File: config.mk
export PLATFORM = ihp-sg13g2
export DESIGN_NAME = tower_datapath
export DESIGN_NICKNAME = d
export VERILOG_FILES = /design/src/rtl/tower_datapath.sv
export SDC_FILE = /design/constraint.sdc
export NUM_CORES = 1
export LEC_CHECK = 0
export BUFFER_PORTS_ARGS = -buffer_cell sg13g2_buf_2
export CORE_MARGIN = 20
export CORE_UTILIZATION = 25
export DETAILED_ROUTE_END_ITERATION = 6
export SYNTH_ARGS = -nofsm -noshare
export SYNTH_HDL_FRONTEND = slang
export SYNTH_SLANG_ARGS = --single-unit
File: constraint.sdc
create_clock -name clk -period 2.65 [get_ports clk]
set_input_delay 0.3975 -clock clk [delete_from_list [all_inputs] [get_ports clk]]
set_output_delay 0.3975 -clock clk [all_outputs]
set_load 0.005 [all_outputs]
File: src/rtl/tower_datapath.sv
// Tower-stacking datapath: block position, row/score/chance counters and the
// c/o condition flags. Optional SPEEDUP_EN shortens the shift period as rows climb.
module tower_datapath #(
   parameter int X_W          = 8,
   parameter int Y_W          = 7,
   parameter int SCREEN_W     = 160,
   parameter int BLOCK_W      = 20,
   parameter int BLOCK_H      = 8,
   parameter int Y_BASE       = 112,
   parameter int X_START      = 0,
   parameter int SPEED_DIV    = 16,
   parameter int ROW_MAX      = 13,
   parameter int CHANCES_INIT = 3,
   parameter int SCORE_W      = 8
) (
   input  logic               clk,
   input  logic               reset,
   input  logic               ld_x,
   input  logic               ld_y,
   input  logic               ld_d,
   input  logic               enable,
   input  logic               save_x,
   input  logic               inc_row,
   input  logic               inc_score,
   input  logic               dec_chances,
   input  logic [1:0]         game_status,
   output logic [X_W-1:0]     x,
   output logic [Y_W-1:0]     y,
   output logic [X_W-1:0]     prev_x,
   output logic [3:0]         row,
   output logic [SCORE_W-1:0] score,
   output logic [1:0]         chances,
   output logic               c,
   output logic               o
);

   localparam int XMAX = SCREEN_W - BLOCK_W;
   localparam int TW   = $clog2(SPEED_DIV + 1);

   logic          dir;
   logic          armed;
   logic [TW-1:0] tick;
   logic [TW-1:0] p_last;
   logic          step;
   logic          newgame;
   logic [3:0]    row_eff;
   logic [Y_W-1:0] y_load;
   logic [X_W:0]  diff;

   always_comb begin
`ifdef SPEEDUP_EN
      if (SPEED_DIV > 2 * int'(row) + 2)
         p_last = TW'(SPEED_DIV - 1 - 2 * int'(row));
      else
         p_last = TW'(1);
`else
      p_last = TW'(SPEED_DIV - 1);
`endif
   end

   // >= so a row change that shortens the period never strands tick past the end
   assign step    = enable && !ld_x && (tick >= p_last);
   assign newgame = ld_x && armed;
   assign row_eff = newgame ? 4'd0 : row;
   assign y_load  = Y_W'(Y_BASE - int'(row_eff) * BLOCK_H);

   always_comb begin
      if (x >= prev_x)
         diff = {1'b0, x} - {1'b0, prev_x};
      else
         diff = {1'b0, prev_x} - {1'b0, x};
   end

   assign o = diff < (X_W+1)'(BLOCK_W);
   assign c = chances != 2'd0;

   always_ff @(posedge clk) begin
      if (reset) begin
         x       <= X_W'(X_START);
         prev_x  <= X_W'(X_START);
         y       <= Y_W'(Y_BASE);
         dir     <= 1'b0;
         row     <= 4'd0;
         score   <= '0;
         chances <= 2'(CHANCES_INIT);
         tick    <= '0;
         armed   <= 1'b0;
      end else begin
         if (ld_x || !enable || step)
            tick <= '0;
         else
            tick <= tick + 1'b1;

         if (ld_x)
            x <= X_W'(X_START);
         else if (step) begin
            if (!dir)
               x <= (x == X_W'(XMAX)) ? x - 1'b1 : x + 1'b1;
            else
               x <= (x == '0) ? x + 1'b1 : x - 1'b1;
         end

         if (ld_d)
            dir <= 1'b0;
         else if (step) begin
            if (!dir && x == X_W'(XMAX))
               dir <= 1'b1;
            else if (dir && x == '0)
               dir <= 1'b0;
         end

         if (ld_y)
            y <= y_load;

         if (newgame)
            prev_x <= X_W'(X_START);
         else if (save_x)
            prev_x <= x;

         if (newgame)
            row <= 4'd0;
         else if (inc_row && row != 4'(ROW_MAX))
            row <= row + 4'd1;

         if (newgame)
            score <= '0;
         else if (inc_score && score != '1)
            score <= score + 1'b1;

         if (newgame)
            chances <= 2'(CHANCES_INIT);
         else if (dec_chances && chances != 2'd0)
            chances <= chances - 2'd1;

         if (newgame)
            armed <= 1'b0;
         else if (game_status == 2'b10)
            armed <= 1'b1;
      end
   end

endmodule

==> impl_metrics.ini, run 1 <==
[floorplan]
fp.dieW_um = 181.8
num_rows = 36
io_pins = 51
die_y_um = 181.8
dieArea_mm2 = 0.03307
tap_cells = 0
core-area_mm2 = 0.01927
initial_core_util_pct = 26.10

[drt]
route.detailed.wl_per_inst_um = 23.61
drc = 0
initialDrtViolationCount = 109
wl_um = 10840
metal2_length_um = 5574
vias_per_cell = 5.773
antenna_left = 0
first_pass_iters = 4
wl_metal4_um = 211
wl_metal3_um = 5052
vias = 2650

[layout]
fillers = 1332
final_core_util_pct = 30.92
drive_above_1_share_pct = 15.25
n_antenna_cell = 0
layout.nets = 466
instances_no_fill = 459
area_growth_pct = 18.47

[worst_hold_path]
hold_path_depth = 2
hp-class = register to register
hp-start = tick[3]
min_to = tick[3]

[critical_path]
r2r_cells = 10
regToRegSetupSlack_ps = 1050
critPathRequiredTime_ps = 2250
critPathKind = register to primary output
r2r-start = x[1]
critPathLaunchType = register
r2r-end = x[2]
worst-path-max-fanout = 7
cp-end-kind = primary output
worstPathArrival_ps = 2040

[timing]
max_freq_ghz = 0.4098
slew_violations = 0
drv_fanout = 0
rsz0062_at_grt = no
setup_tns_ps = 0
timing.final.crit_period_ps = 2440
worst-slew-pin-transition_ps = 355.7
clock_skew_ps = 3.576
max_slew_margin_pct = 85.82
hold_slack_ps = 290.1
setup_viol = 0
hold_violations = 0
period_share_pct = 92.09

[clocking]
clockRootBuffer = buf_8
cts.sinks = 41
cts.htree.levels = 3
tritoncts = done
cts_setup_buffers = 0
clk_pin_slew_ps = 30
clk_latency_ps = 170
max-clock-path-buffers = 2
cts_buffers = 9

[yosys]
ys.flop_type = dfrbpq_1
synth_top_area_share_pct = 39.94
synthXorXnorAreaFrac_pct = 5.195
synth_comb_area_leader = simple AND/OR/NAND/NOR gates
synth_commonest_cells = nor2_1 (43), dfrbpq_1 (41), a21oi_1 (31)
ys_seq_area_share_pct = 39.94
synth.cell_area_mm2 = 0.005030
synthMuxAreaShare_pct = 1.118
netlist_top_cells_area = dfrbpq_1 (40%), nor2_1 (6.2%), a21oi_1 (5.6%)
syn_area_per_cell_um2 = 14.33
synth_cell_type_count = 36
synth.most_common_cell = nor2_1
postSynthCellCount = 351
yosys.area_share.simple_pct = 32.94
synth-warning-count = 1
synth_compound_area_share_pct = 14.89
ys_seq_elements = 41
synth_top_area_cell = dfrbpq_1

[power]
vdd_ir_drop_max_v = 0.001517
p_leak_uw = 0.8447
power.density_mw_per_mm2 = 234.2

[run_status]
status = finished, final reports clean

[global_routing]
grt_max_degree = 9
grt_pass1_wl_um = 17020
grt_antenna_before_repair = 0
track_usage_pct = 4.432
first_global_vias = 2659
grt_overflow = 0

[place]
io_buffers = 47
dp.cells = 443
place.gp.congestion = 0.5321
hpwl_um = 8620

[run]
maxCapViolations = 0
[registers in the layout, indices dropped and copies added, names as in the netlist]
signal	count
dir	1
chances	2
prev_x	8
tick	5
score	8
armed	1
x	8
row	4
y	4
[kinds of logic after synthesis]
| kind of cell | after synthesis |
|---|---|
| AOI/OAI and AO/OA | 76 |
| xor gates and xnor gates | 18 |
| buffers and inverters | 30 |
| DFF | 41 |
| muxes | 3 |
| other | 2 |
| and+or+nand+nor | 181 |
[routing by layer]
| metal | track usage, % | part of all wire [%] | up-vias |
|---|---|---|---|
| Metal5 | 0 | 0 | - |
| Metal4 | 0.09461 | 1.9 | 0 |
| Metal3 | 7.565 | 47 | 45 |
| Metal2 | 10.38 | 51 | 1183 |
| Metal1 | - | - | 1422 |
[final cells by class]
type,count,area (µm²),share of cell area (%)
clock inverters,7,38.10,0.6395
flip-flops and latches,41,2009,33.71
clock buffers,9,212.3,3.563
tie cells,45,326.6,5.481
multi-input cells,278,2734,45.89
inverters,12,65.32,1.096
repair buffers,67,573.4,9.622
[how the worst max path moves through the flow]
stage	from	to	slack, ps	depth (start not counted)
2_1_floorplan	x[0]	o	670	11
3_3_place_gp	x[2]	o	470	10
3_5_place_dp	x[2]	o	400	10
4_1_cts	x[2]	o	200	10
5_1_grt	prev_x[3]	o	60	10
6_report	prev_x[2]	o	210	10
[per-stage QoR]
stage,cell area [µm²],total power (µW),setup WS [ps]
final,5958,1396,209.6
after global placement,5697,961.8,465.4
after global routing,5958,1454,55.35
after CTS,5948,1413,195.8
after floorplan,5342,930.5,666.1
after detailed placement,5697,963.8,398.3
[where the power goes]
group	switching [µW]	internal, µW	total, µW
logic	60.8	42.9	104
clock network	180	258	439
registers	8.06	845	853
total	249	1150	1400
[worst max-delay path, stage by stage (launching register included)]
cell      delay, ps
dfrbpq_1        220
nor2b_2         180
a21o_1          200
a221oi_1         90
nor4_2          300
or3_1           240
a21oi_1         120
nor4_2          170
a21oi_1         110
nor4_2          140
buf_2           100
[placed cells by master (no fill, tap or decap), drive strengths merged]
master and n:
inv 19, tiehi 41, a22oi 9, nand2b 21, or3 2, a221oi 5
nor3 15, nor4 13, nor2b 19, nand4 6, nand2 24, buf 76
xnor2 9, and2 5, and3 2, a21o 3, xor2 9, mux2 3
o21ai 27, a21oi 32, or4 2, tielo 4, and4 1, nor2 43
nand3 22, or2 4, dfrbpq 41, nand3b 2
[repair_timing]
| action | CTS | global route |
|---|---|---|
| gates resized for setup | 0 | 1 |
| hold buffers | 0 | 0 |
| endpoints found under the setup margin | 0 | 1 |
| hold endpoints to repair | 0 | 0 |
Note: power is estimated with default switching activity, not from simulation.
==> inputs of run 2 (changes only) <==
- clock period: 2.65 -> 2.3 ns (I/O delays scaled with it)
==> run 2 against run 1 <==
Sequential share of layout area shrank 1.1 points. Clock-buffer cell count is the same. Cell area grew 3.7%. Clock skew grew 0.90 ps. Via count grew 3.1%. Global-route usage shrank 0.091 points. Utilization grew 1.2 points. Critical path depth grew 2. Flip-flop and latch count is the same. Hold slack gained 3.3 ps. Die area is the same. Clock power grew 13%. Critical endpoint unchanged. Largest power group unchanged.
==> impl_metrics.ini, run 2 (synthesized netlist as in run 1, its figures left out) <==
[power]
seq_power_share_pct = 61.3
power.internal_uw = 1324
power_uw = 1606
vdd_ir_drop_max_v = 0.004108
power.share.switching_pct = 17.53
pwr-share-comb_pct = 7.7
p_switching_uw = 281.5
power_frac_clock_pct = 31.0
power.density_mw_per_mm2 = 259.8
p_leak_uw = 0.8358

[clocking]
clk_latency_ps = 170
cts_hold_buf = 0
cts_buffers = 9
tritoncts = done
cts.htree.levels = 3
max-clock-path-buffers = 2
clk_pin_slew_ps = 30
clockRootBuffer = buf_8
cts.sinks = 41

[layout]
n_antenna_cell = 0
drive_above_1_share_pct = 18.13
fillers = 1317
final_area_mm2 = 0.006182
final_common_cell = buf_2
final_cell_mix = buf_2 (51), nor2_1 (42), tiehi (41)
final_core_util_pct = 32.08
reg.largest.list = prev_x x8, score x8, x x8
instances_no_fill = 480
layout.nets = 487
area_growth_pct = 22.91

[worst_hold_path]
hold_path_depth = 2
hp-start = tick[3]
hp-class = register to register

[timing]
period_share_pct = 96.94
rsz0062_at_grt = yes
drv_fanout = 0
worst-slew-pin-transition_ps = 359.7
timing.final.crit_period_ps = 2230
slew_violations = 0
max_freq_ghz = 0.4485
clock_skew_ps = 4.477
setup_viol = 0
hold_violations = 0
max_slew_margin_pct = 85.66
setup_tns_ps = 0

[critical_path]
cp-end-kind = primary output
worst-path-max-fanout = 5
r2r-end = x[2]
regToRegSetupSlack_ps = 710
critPathKind = register to primary output
critPathRequiredTime_ps = 1960
cp-endpoint = o
r2r-start = x[1]
crit_start = x[3]
r2r_cells = 10
worstPathArrival_ps = 1880
critPathLaunchType = register

[global_routing]
grt_pass1_wl_um = 16690
grt_overflow = 0
grt_max_degree = 9
track_usage_pct = 4.341
grt_antenna_before_repair = 0
first_global_vias = 2651

[place]
place.gp.congestion = 0.5320
hpwl_um = 8506
dp.cells = 446
io_buffers = 47
dpl_cell_area_mm2 = 0.005717

[floorplan]
fp.dieW_um = 181.8
initial_core_util_pct = 26.10
die_y_um = 181.8
num_rows = 36
tap_cells = 0
core-area_mm2 = 0.01927
dieArea_mm2 = 0.03307
io_pins = 51

[drt]
vias_per_cell = 5.694
wl_um = 10830
wl_metal4_um = 364
metal2_length_um = 5476
initialDrtViolationCount = 141
drc = 0
first_pass_iters = 4
wl_metal3_um = 4986
antenna_left = 0
route.detailed.wl_per_inst_um = 22.57
vias = 2733

[run]
maxCapViolations = 0

[run_status]
status = finished, final reports clean
run 2: changes by cell type in the layout (fill, tap and decap cells not counted), moves of 3 or more:
cell | previous run | this run
buf_1 | 19 | 37
nor4_2 | 5 | 8
buf_2 | 48 | 51
dfrbpq_1 | 41 | 37
dfrbpq_2 | 0 | 4
nor4_1 | 8 | 5
run 2: worst max-delay path, stage by stage (launching register included):
cell and delay (ps):
dfrbpq_2 200, nor2b_2 150, nor2_2 70, a221oi_1 220, nor4_2 110, buf_1 90
nor4_2 130, buf_2 140, nor4_2 50, nor4_2 220, a21oi_2 100, nor4_2 140
buf_2 100
run 2: final cells by class:
| class | instances | area [µm²] | area share, % |
|---|---|---|---|
| tie cells | 45 | 326.6 | 5.283 |
| repair buffers | 88 | 731.2 | 11.83 |
| inverters | 12 | 67.13 | 1.086 |
| clock buffers | 9 | 212.3 | 3.434 |
| clock inverters | 7 | 38.10 | 0.6164 |
| flip-flops and latches | 41 | 2016 | 32.61 |
| multi-input cells | 278 | 2791 | 45.14 |
run 2: timing repair:
| item | in CTS | in global routing |
|---|---|---|
| gates resized for setup | 2 | 16 |
| gates cloned | 0 | 0 |
| pin swaps | 2 | 10 |
| setup buffers | 2 | 16 |
| endpoints found under the setup margin | 1 | 1 |
run 2: power by group through the flow:
stage	logic [µW]	clock network [µW]	registers, µW
2_1_floorplan	81.2	0	991
3_3_place_gp	117	0	992
3_5_place_dp	118	0	992
4_1_cts	120	514	984
5_1_grt	139	539	985
6_report	124	498	984
run 2: metal layers:
layer | vias up | global-route usage, % | part of all wire (%)
Metal5 | - | 0 | 0.065
Metal4 | 2 | 0 | 3.4
Metal3 | 72 | 7.305 | 46
Metal2 | 1196 | 10.39 | 51
Metal1 | 1463 | - | -
run 2: through the flow:
stage	hold slack, ps	worst slack (ps)
floorplan	261.7	368.6
global placement	280.9	182.7
detailed placement	286.5	89.85
CTS	290.0	1.227
global route	295.6	-58.89
finish	293.5	70.30
run 2: how the worst min path moves through the flow:
stage | slack (ps) | endpoint
after floorplan | 260 | armed
after global placement | 280 | tick[3]
after detailed placement | 290 | tick[3]
after CTS | 290 | dir
after global routing | 300 | dir
final | 290 | tick[3]
==> inputs of run 3 (changes only) <==
- clock period: 2.3 -> 2.8 ns (I/O delays scaled with it)
==> run 3 against run 2 <==
Non-clock buffer count decreased by 22. Register-to-register slack improved by 490 ps. Sequential share of layout area increased by 1.2 points. Global-route usage increased by 0.15 points. First-iteration DRC count decreased by 3.5%. Largest power group unchanged.
==> impl_metrics.ini, run 3 (synthesized netlist as in run 1, its figures left out) <==
[run_status]
status = finished, final reports clean

[layout]
seqCellArea_mm2 = 0.002009
drive_above_1_share_pct = 14.85
area_growth_pct = 18.07
n_antenna_cell = 0
layout.nets = 465
fillers = 1334
final_common_cell = buf_2
reg.largest.list = prev_x x8, score x8, x x8
final_cell_mix = buf_2 (47), nor2_1 (43), dfrbpq_1 (41), tiehi (41), a21oi_1 (31)
multi_input_area_mm2 = 0.002723

[timing]
max_slew_margin_pct = 86.47
worst-slew-pin-transition_ps = 339.2
rsz0062_at_grt = no
setup_viol = 0
period_share_pct = 91.39
setup_tns_ps = 0
clock_skew_ps = 3.408
hold_violations = 0
slew_violations = 0
drv_fanout = 0
timing.final.crit_period_ps = 2559
max_freq_ghz = 0.3908

[drt]
wl_um = 10960
wl_metal3_um = 4902
route.detailed.wl_per_inst_um = 23.93
wl_metal4_um = 352
drc = 0
vias_per_cell = 5.928
initialDrtViolationCount = 136
metal2_length_um = 5705
antenna_left = 0
vias = 2715
first_pass_iters = 5

[critical_path]
critPathRequiredTime_ps = 2380
worstPathArrival_ps = 2140
worst-path-max-fanout = 7
cp-end-kind = primary output
critPathKind = register to primary output
critPathLaunchType = register

[floorplan]
dieArea_mm2 = 0.03307
die_y_um = 181.8
fp.dieW_um = 181.8
tap_cells = 0
num_rows = 36
io_pins = 51
core-area_mm2 = 0.01927
initial_core_util_pct = 26.10

[clocking]
clk_pin_slew_ps = 30
clockRootBuffer = buf_8
tritoncts = done
cts_buffers = 9
cts.sinks = 41
cts_hold_buf = 0
max-clock-path-buffers = 2
cts_resized = 0
clk_latency_ps = 170
cts.htree.levels = 3
cts_setup_buffers = 0

[power]
power_uw = 1316
vdd_ir_drop_max_v = 0.001560
power.density_mw_per_mm2 = 221.7
seq_power_share_pct = 61.4
power.share.switching_pct = 17.58
power_frac_clock_pct = 31.1
p_switching_uw = 231.4
power.internal_uw = 1084
pwr-share-comb_pct = 7.5
p_leak_uw = 0.8476

[place]
hpwl_um = 8826
place.gp.congestion = 0.5304
io_buffers = 47

[global_routing]
track_usage_pct = 4.488
grt_overflow = 0
grt_max_degree = 9
first_global_vias = 2694
grt_pass1_wl_um = 17150
grt_antenna_before_repair = 0

[worst_hold_path]
hp-class = register to register

[run]
maxCapViolations = 0
[run 3: power groups by stage]
| stage | logic, µW | registers [µW] | clock network (µW) |
|---|---|---|---|
| floorplan | 66.7 | 814 | 0 |
| global placement | 95.8 | 814 | 0 |
| detailed placement | 98.4 | 815 | 0 |
| CTS | 98.8 | 808 | 426 |
| global route | 111 | 808 | 452 |
| finish | 99.1 | 808 | 409 |
[run 3: worst max-delay path, stage by stage, from the launching register on]
cell	delay (ps)
dfrbpq_1	260
nor2b_2	220
nor2_1	100
a221oi_1	240
nor4_2	140
nor4_1	310
nor4_1	130
nor4_2	190
a21oi_1	110
nor4_2	140
buf_2	110
[run 3: final timing paths]
| check | cells after the start | slack, ps | from | to |
|---|---|---|---|---|
| max reg2reg | 10 | 1200 | x[1] | x[2] |
| min reg2reg | 2 | 290 | tick[3] | tick[3] |
| min | 2 | 290 | tick[3] | tick[3] |
| max | 10 | 240 | x[2] | o |
[run 3: area by class of cell]
class | instances | share of cell area [%]
Clock buffer | 9 | 3.575
Sequential cell | 41 | 33.82
Clock inverter | 7 | 0.6416
Inverter | 12 | 1.100
Tie cell | 45 | 5.500
Multi-Input combinational cell | 278 | 45.86
Timing Repair Buffer | 66 | 9.502
[run 3: per-stage QoR]
| stage | setup WS [ps] | hold slack, ps | utilization [%] | cells | area, µm² |
|---|---|---|---|---|---|
| after floorplan | 793.6 | 261.7 | - | 394 | 5342 |
| after global placement | 560.5 | 279.5 | 29.52 | 442 | 5688 |
| after detailed placement | 474.8 | 286.5 | 29.52 | 442 | 5688 |
| after CTS | 272.5 | 295.8 | 30.82 | 458 | 5939 |
| after global routing | 53.01 | 317.8 | 30.82 | 458 | 5939 |
| final | 241.2 | 293.7 | 30.82 | 458 | 5939 |
[run 3: routing by layer]
metal | GRT usage (%) | part of all wire [%]
Metal2 | 10.87 | 52
Metal3 | 7.305 | 45
Metal4 | 0.2027 | 3.2
Metal5 | 0 | 0
